--- src/rtl/serial_adder.sv ---
// Multi-cycle adder: WIDTH-bit operands summed DIGIT bits per clock through one digit slice.
// Optional subtract mode (a + ~b + 1) is enabled by defining SERIAL_ADDER_SUB_EN.
module serial_adder #(
    parameter int WIDTH = 8,
    parameter int DIGIT = 1
) (
    input  logic             i_clk,
    input  logic             i_rst,
    input  logic             i_start,
    input  logic [WIDTH-1:0] i_a,
    input  logic [WIDTH-1:0] i_b,
    input  logic             i_cin,
`ifdef SERIAL_ADDER_SUB_EN
    input  logic             i_sub,
`endif
    output logic             o_busy,
    output logic             o_done,
    output logic [WIDTH-1:0] o_s,
    output logic             o_cout,
    output logic             o_ovf,
    output logic [1:0]       o_state
);

    localparam int NDIG = WIDTH / DIGIT;
    localparam int CW   = (NDIG > 1) ? $clog2(NDIG) : 1;
    localparam logic [CW-1:0] LAST = CW'(NDIG - 1);

    typedef enum logic [1:0] {
        S_IDLE = 2'd0,
        S_RUN  = 2'd1,
        S_DONE = 2'd2
    } state_t;

    state_t r_state;
    state_t w_state_next;

    logic [WIDTH-1:0] r_a;
    logic [WIDTH-1:0] r_b;
    logic             r_carry;
    logic [CW-1:0]    r_cnt;
    logic [WIDTH-1:0] r_acc;
    logic [WIDTH-1:0] r_s;
    logic             r_cout;
    logic             r_ovf;

    logic             w_accept;
    logic             w_last;
    logic [WIDTH-1:0] w_b_load;
    logic             w_c_load;
    logic [DIGIT:0]   w_dsum;
    logic             w_cmsb;
    logic [WIDTH-1:0] w_acc_next;

    // Operands are only captured outside RUN, so start during RUN is ignored.
    assign w_accept = i_start && (r_state != S_RUN);
    assign w_last   = (r_state == S_RUN) && (r_cnt == LAST);

`ifdef SERIAL_ADDER_SUB_EN
    assign w_b_load = i_sub ? ~i_b : i_b;
    assign w_c_load = i_sub ? 1'b1 : i_cin;
`else
    assign w_b_load = i_b;
    assign w_c_load = i_cin;
`endif

    assign w_dsum = {1'b0, r_a[DIGIT-1:0]} + {1'b0, r_b[DIGIT-1:0]}
                  + {{DIGIT{1'b0}}, r_carry};
    // Carry into the digit MSB recovered from the MSB sum bit: s = a ^ b ^ c_in.
    assign w_cmsb     = r_a[DIGIT-1] ^ r_b[DIGIT-1] ^ w_dsum[DIGIT-1];
    assign w_acc_next = WIDTH'({w_dsum[DIGIT-1:0], r_acc} >> DIGIT);

    always_ff @(posedge i_clk or posedge i_rst) begin
        if (i_rst) begin
            r_state <= S_IDLE;
        end else begin
            r_state <= w_state_next;
        end
    end

    always_comb begin
        w_state_next = r_state;
        case (r_state)
            S_IDLE:  if (i_start) w_state_next = S_RUN;
            S_RUN:   if (w_last) w_state_next = S_DONE;
            S_DONE:  w_state_next = i_start ? S_RUN : S_IDLE;
            default: w_state_next = S_IDLE;
        endcase
    end

    always_comb begin
        o_busy  = (r_state == S_RUN);
        o_done  = (r_state == S_DONE);
        o_state = r_state;
    end

    always_ff @(posedge i_clk or posedge i_rst) begin
        if (i_rst) begin
            r_a     <= '0;
            r_b     <= '0;
            r_carry <= 1'b0;
            r_cnt   <= '0;
            r_acc   <= '0;
            r_s     <= '0;
            r_cout  <= 1'b0;
            r_ovf   <= 1'b0;
        end else if (w_accept) begin
            r_a     <= i_a;
            r_b     <= w_b_load;
            r_carry <= w_c_load;
            r_cnt   <= '0;
            r_acc   <= '0;
        end else if (r_state == S_RUN) begin
            r_a     <= r_a >> DIGIT;
            r_b     <= r_b >> DIGIT;
            r_carry <= w_dsum[DIGIT];
            r_cnt   <= r_cnt + 1'b1;
            r_acc   <= w_acc_next;
            if (w_last) begin
                r_s    <= w_acc_next;
                r_cout <= w_dsum[DIGIT];
                r_ovf  <= w_cmsb ^ w_dsum[DIGIT];
            end
        end
    end

    assign o_s    = r_s;
    assign o_cout = r_cout;
    assign o_ovf  = r_ovf;

endmodule

--- config.mk ---
export PLATFORM = asap7
export DESIGN_NAME = serial_adder
export DESIGN_NICKNAME = d
export VERILOG_FILES = /design/src/rtl/serial_adder.sv
export SDC_FILE = /design/constraint.sdc
export NUM_CORES = 1
export LEC_CHECK = 0
export ABC_AREA = 1
export BUFFER_PORTS_ARGS = -buffer_cell BUFx2_ASAP7_75t_R
export CORE_AREA = 1 1 7.5 10.3
export CORNER = TC
export CTS_BUF_LIST = BUFx16f_ASAP7_75t_R
export CTS_CLUSTER_SIZE = 20
export DETAILED_ROUTE_END_ITERATION = 6
export DIE_AREA = 0 0 8.5 11.3
export PLACE_DENSITY = 0.82
export SLEW_MARGIN = 20
export SYNTH_ARGS = -nofsm -noshare
export SYNTH_HDL_FRONTEND = slang
export SYNTH_SLANG_ARGS = --single-unit
--- constraint.sdc ---
# times in ps, capacitances in fF
create_clock -name i_clk -period 590 [get_ports i_clk]
set_input_delay 59 -clock i_clk [delete_from_list [all_inputs] [get_ports i_clk]]
set_output_delay 59 -clock i_clk [all_outputs]
set_load 0.5 [all_outputs]
==> results by group, run 1 <==
Run status
  – Status: finished clean

Global route
  – First-pass GRT wire length: 832 µm
  – Largest net degree at the start of global routing: 40
  – GRT Overall Usage: 0.0694
  – Number of global-route vias before repair: 1929
  – Gr ovfl total: 0

STA
  – Setup Skew: 2.38 ps
  – Slew Viols, Final: 0
  – Tightest Pin Transition: 194 ps
  – Fmax: 3010 MHz
  – Final period util: 0.563
  – Final count of negative-setup-slack endpoints: 0
  – Fin. Hold Viols: 0
  – Final setup margin: 258 ps
  – WHS: 39.3 ps
  – Unrepaired setup endpoints after global routing: false
  – Setup TNS: 0 ps
  – Worst slew margin: 0.392
  – Period minus WS final: 332 ps

Power and ir drop
  – Pwr dens: 10400 nW/µm²
  – Clk pwr share: 0.228
  – Flop pwr share: 0.330
  – Switching Share: 0.392
  – Psw: 0.156 mW
  – Peak supply drop: 2.38 mV
  – Combinational cell fraction of total power: 0.443
  – Internal: 0.243 mW
  – Leak Pwr: 23.5 nW

Synthesis
  – Seq/Total Area, Yosys: 0.472
  – Cell Area, Synth: 31.3 µm²
  – Yosys reg bits: 39
  – Syn Inst Count: 211
  – Mapped Avg Cell Area: 0.148 µm²
  – Synth cell types: 21
  – Synth warn: 1

Die
  – Ports: 34
  – Die width: 8.50 µm
  – Core ar.: 59.0 µm²
  – Die Y: 11.3 µm
  – Std cell rows: 34
  – Starting Density: 0.531
  – Die footprint: 96.1 µm²

Final layout
  – # diodes: 0
  – Register Area: 14.8 µm²
  – Commonest non-fill, non-tap cells in the layout: NAND2x1 (59), INVx1 (41), DFFASRHQNx1 (39), TIEHIx1 (39), BUFx2 (33)
  – Share of cells above drive strength 1: 0.212
  – Commonest non-fill, non-tap cell in the layout: NAND2x1
  – Area of the multi-input gates: 13.5 µm²
  – Area Overhead vs Synth: 23.0%
  – Fillers: 334
  – Final nets: 303

Routing
  – WL per Instance: 1.34 µm
  – DR pass1 iterations: 2
  – Drt drc: 0
  – Drt initial violations: 67
  – WL final: 470 µm
  – Total number of vias: 1881
  – Vias per cell: 5.36
  – ANT nets after route: 0

CTS
  – H-tree level count: 2
  – Clk pin slew, worst setup/hold paths: 10 ps
  – Skew-Pair Late Insertion Delay: 40 ps
  – Setup bufs post-CTS: 0
  – Cts bufs inserted: 5
  – CTS tree: done
  – Root Driver: BUFx16f
  – # resized after CTS: 0
  – Hold buffer count at cts: 0
  – Clk sinks: 39
  – Bufs on Longest Clock Path: 2

Place
  – Final GP Congestion: 0.502
  – Buffers on Ports: 33
  – Pre-CTS setup slack: 266 ps
  – Detailed Place HPWL: 346 µm

Worst setup path
  – Crit path arrival time: 273 ps
  – Critical path endpoint category: output pin
  – Crit Path Category: flip-flop to output pin
  – Crit start category: flip-flop
  – Critical Path RT: 531 ps
  – Critical Path Fanout Max: 36

Hold path
  – Worst Hold Class: input port to flip-flop

Flow run
  – MaxCap Viol Count: 0
==> cells by family (layout without fill, tap and decap cells) <==
logic type / Yosys count / count (layout) / synth area share
compound gates: 25 / 25 / 0.102
xor+xnor: 2 / 2 / 0.0102
fa+ha+maj: 1 / 1 / 0.00651
buf+inv: 53 / 87 / 0.0945
flops: 39 / 39 / 0.472
other cells: 1 / 39 / 0.00140
simple gates: 90 / 90 / 0.314
==> worst max-delay path, cell delays in order (launching register included) <==
cell         delay, ps
DFFASRHQNx1         78
INVx3               16
NOR2x2              78
BUFx2               45
==> final cells by class <==
class / count / share of cell area
Clock buffer: 5 / 0.0416
Clock inverter: 3 / 0.00416
Inverter: 43 / 0.0514
Multi-Input combinational cell: 118 / 0.351
Sequential cell: 39 / 0.384
Tap cell: 68 / 0.0514
Tie cell: 39 / 0.0443
Timing Repair Buffer: 36 / 0.0722
==> final timing paths <==
| check | to | cells after the start | from | slack [ps] |
|---|---|---|---|---|
| worst max-delay path | o_busy | 3 | o_state[1]$_DFFE_PP0P_ | 258 |
| worst min-delay path | r_a[7]$_DFFE_PP0P_ | 2 | i_a[7] | 39 |
| worst max register to register | r_cnt[0]$_DFFE_PP0P_ | 5 | o_state[1]$_DFFE_PP0P_ | 259 |
| worst min register to register | o_s[3]$_DFFE_PP0P_ | 3 | o_s[3]$_DFFE_PP0P_ | 66 |
| max in group asynchronous | o_s[3]$_DFFE_PP0P_ | 3 | i_rst | 498 |
| min in group asynchronous | r_a[3]$_DFFE_PP0P_ | 3 | i_rst | 55 |
==> cell usage after synthesis, drive strengths merged <==
cell type	instances	share of area
INV	43	0.063
NOR3	1	0.0051
AO22	10	0.047
XOR2	2	0.010
NAND3	25	0.13
OAI21	11	0.041
TIEHI	1	0.0014
DFFASRHQN	39	0.47
FA	1	0.0065
OA21	1	0.0033
AOI21	3	0.011
BUF	10	0.031
NAND2	59	0.16
NOR2	5	0.016
==> power by group through the flow <==
stage / combinational, mW / sequential [mW] / clock [mW]
2_1_floorplan: 0.162 / 0.128 / 0
3_3_place_gp: 0.172 / 0.132 / 0
3_5_place_dp: 0.178 / 0.133 / 0
4_1_cts: 0.178 / 0.132 / 0.0917
5_1_grt: 0.187 / 0.133 / 0.0944
6_report: 0.177 / 0.132 / 0.0910
==> per-stage QoR <==
stage	total power, mW	util	instance area (µm²)	cells
after floorplan	0.290	-	33.0	249
after global placement	0.304	0.619	36.5	341
after detailed placement	0.310	0.624	36.8	343
after CTS	0.402	0.653	38.5	351
after global routing	0.415	0.653	38.5	351
final	0.399	0.653	38.5	351
==> sequential cells by signal, indices dropped and copies added, names as in the netlist, 2 cells and up <==
| register | count |
|---|---|
| o_state | 2 |
| o_s | 8 |
| r_cnt | 3 |
| r_b | 8 |
| r_acc | 7 |
| r_a | 8 |
==> metal layers <==
metal | track usage | vias to the layer above | routed length [µm]
M7 | 0 | - | 0
M6 | 0 | 0 | 0
M5 | 0.0276 | 0 | 21
M4 | 0.0243 | 25 | 33
M3 | 0.149 | 72 | 244
M2 | 0.138 | 1044 | 170
M1 | - | 740 | -
(Power assumes the default switching activity.)
==> run 2, diff against run 1 <==
Clock period 590 ps to 312 ps, I/O delays scaled along.
==> results by group, run 2 (same netlist as run 1, synthesis figures left out) <==
Run status
  – Status: finished clean

Power and ir drop
  – Leak Pwr: 23.6 nW (+0.47%)
  – Pwr Total: 0.756 mW (+90%)
  – Peak supply drop: 4.95 mV (+110%)
  – Pwr dens: 19600 nW/µm² (+89%)

Routing
  – Total number of vias: 1867 (-0.74%)
  – WL per Instance: 1.30 µm (-2.8%)
  – DR pass1 iterations: 3 (+1)
  – Drt drc: 0 (unchanged)
  – WL final: 458 µm (-2.6%)
  – ANT nets after route: 0 (unchanged)
  – Vias per cell: 5.30 (-1.0%)
  – Drt initial violations: 47 (-30%)

Place
  – Placed cells: 344 (+0.29%)
  – Final GP Congestion: 0.507 (+1.1%)
  – Pre-CTS setup slack: 63.9 ps (-203 ps)
  – Buffers on Ports: 33 (unchanged)
  – Detailed Place HPWL: 340 µm (-1.8%)
  – Placed inst area: 36.9 µm² (+0.24%)

Worst setup path
  – Critical Path Fanout Max: 31 (-14%)
  – CP peak stage delay: 80 ps (+2 ps)
  – Crit path buf inv count: 3 (+1)
  – Crit Path Category: flip-flop to output pin
  – Crit path arrival time: 240 ps (-33 ps)
  – Worst path slowest cell: DFFASRHQNx1
  – Critical Path RT: 281 ps (-250 ps)
  – Crit start category: flip-flop
  – CP cell instances: INVx3, NOR2x2, BUFx6f, BUFx2
  – R2r worst-path depth: 4 (-1)
  – Top Family by Delay on Critical Path: buffers and inverters
  – Critical path endpoint category: output pin
  – Critical path depth: 4 (+1)

Global route
  – Number of global-route vias before repair: 1930 (+0.052%)
  – First-pass GRT wire length: 792 µm (-4.8%)
  – Largest net degree at the start of global routing: 40 (unchanged)
  – GRT Overall Usage: 0.0661 (-0.00326)
  – Gr ovfl total: 0 (unchanged)

STA
  – Setup TNS: 0 ps (unchanged)
  – Fmax: 3680 MHz
  – Fin. Hold Viols: 0 (unchanged)
  – Worst slew margin: 0.554 (+0.162)
  – Final count of negative-setup-slack endpoints: 0 (unchanged)
  – Slew Viols, Final: 0 (unchanged)
  – Period minus WS final: 271 ps
  – Setup Skew: 2.03 ps (-0.349 ps)
  – Final setup margin: 40.6 ps (-217 ps)
  – Tightest Pin Transition: 143 ps (-51.8 ps)
  – Unrepaired setup endpoints after global routing: false
  – Final period util: 0.870

Die
  – Core ar.: 59.0 µm² (unchanged)
  – Ports: 34 (unchanged)
  – Starting Density: 0.531 (unchanged)
  – Std cell rows: 34 (unchanged)
  – Die width: 8.50 µm (unchanged)
  – Die Y: 11.3 µm (unchanged)
  – Die footprint: 96.1 µm² (unchanged)

Final layout
  – Share of cells above drive strength 1: 0.218 (+0.00630)
  – Final instance area: 38.7 µm² (+0.26%)
  – # diodes: 0 (unchanged)
  – Post-Layout Cell Count: 352 (+0.28%)
  – Commonest non-fill, non-tap cell in the layout: NAND2x1
  – Commonest non-fill, non-tap cells in the layout: NAND2x1 (59), INVx1 (40), DFFASRHQNx1 (39), TIEHIx1 (39), BUFx2 (33)
  – Final nets: 304 (+0.33%)
  – Area Overhead vs Synth: 23.4%

CTS
  – Bufs on Longest Clock Path: 2 (unchanged)
  – Root Driver: BUFx16f
  – Skew-Pair Late Insertion Delay: 40 ps (about the same)
  – # resized after CTS: 0 (unchanged)
  – Clk pin slew, worst setup/hold paths: 10 ps (about the same)
  – Cts bufs inserted: 5 (unchanged)
  – Hold buffer count at cts: 0 (unchanged)
  – Clk sinks: 39 (unchanged)
  – Setup bufs post-CTS: 0 (unchanged)
  – H-tree level count: 2 (unchanged)
  – CTS tree: done

Hold path
  – Worst Hold Class: input port to flip-flop
  – Hold depth: 2 (unchanged)

Flow run
  – MaxCap Viol Count: 0 (unchanged)
[run 2: path summary, 6_finish.rpt]
path	startpoint	to	slack (ps)
max	o_state[1]$_DFFE_PP0P_	o_busy	41
min	i_a[7]	r_a[7]$_DFFE_PP0P_	12
max reg2reg	r_cnt[0]$_DFFE_PP0P_	r_cnt[2]$_DFFE_PP0P_	68
min reg2reg	o_s[3]$_DFFE_PP0P_	o_s[3]$_DFFE_PP0P_	67
max in group asynchronous	i_rst	o_s[4]$_DFFE_PP0P_	247
min in group asynchronous	i_rst	r_a[1]$_DFFE_PP0P_	28
[run 2: metal layers]
metal,vias to the layer above,wire [µm],share of wire,track usage
M1,742,-,-,-
M2,1016,154,0.34,0.129
M3,85,242,0.53,0.140
M4,24,40,0.087,0.0284
M5,0,21,0.046,0.0267
M6,0,0,0,0
M7,-,0,0,0
[run 2: through the flow]
stage                     utilization  hold WS [ps]
final                           0.655          11.6
after CTS                       0.655          11.1
after global placement          0.625          54.2
after detailed placement        0.625          54.5
after global routing            0.655          10.3
after floorplan                     -          37.6
[run 2: worst register-to-register path: stages (launching register included)]
cell	delay, ps
DFFASRHQNx1	77
NOR2x1	29
NAND2x1	69
NAND2x1	32
AOI21x1	18
[run 2: cell type report]
| type | instances | area (µm²) |
|---|---|---|
| multi-input cells | 118 | 13.5 |
| fillers | 317 | 20.3 |
| repair buffers | 37 | 2.87 |
| tie cells | 39 | 1.71 |
| clock buffers | 5 | 1.60 |
| flip-flops and latches | 39 | 14.8 |
| inverters | 43 | 1.98 |
| clock inverters | 3 | 0.175 |
| well taps | 68 | 1.98 |
[run 2: power breakdown]
part | total [mW] | leakage [nW] | switching, mW | internal, mW
logic | 0.336 | 14.6 | 0.208 | 0.128
clock network | 0.172 | 2.71 | 0.0592 | 0.113
registers | 0.248 | 6.26 | 0.0283 | 0.220
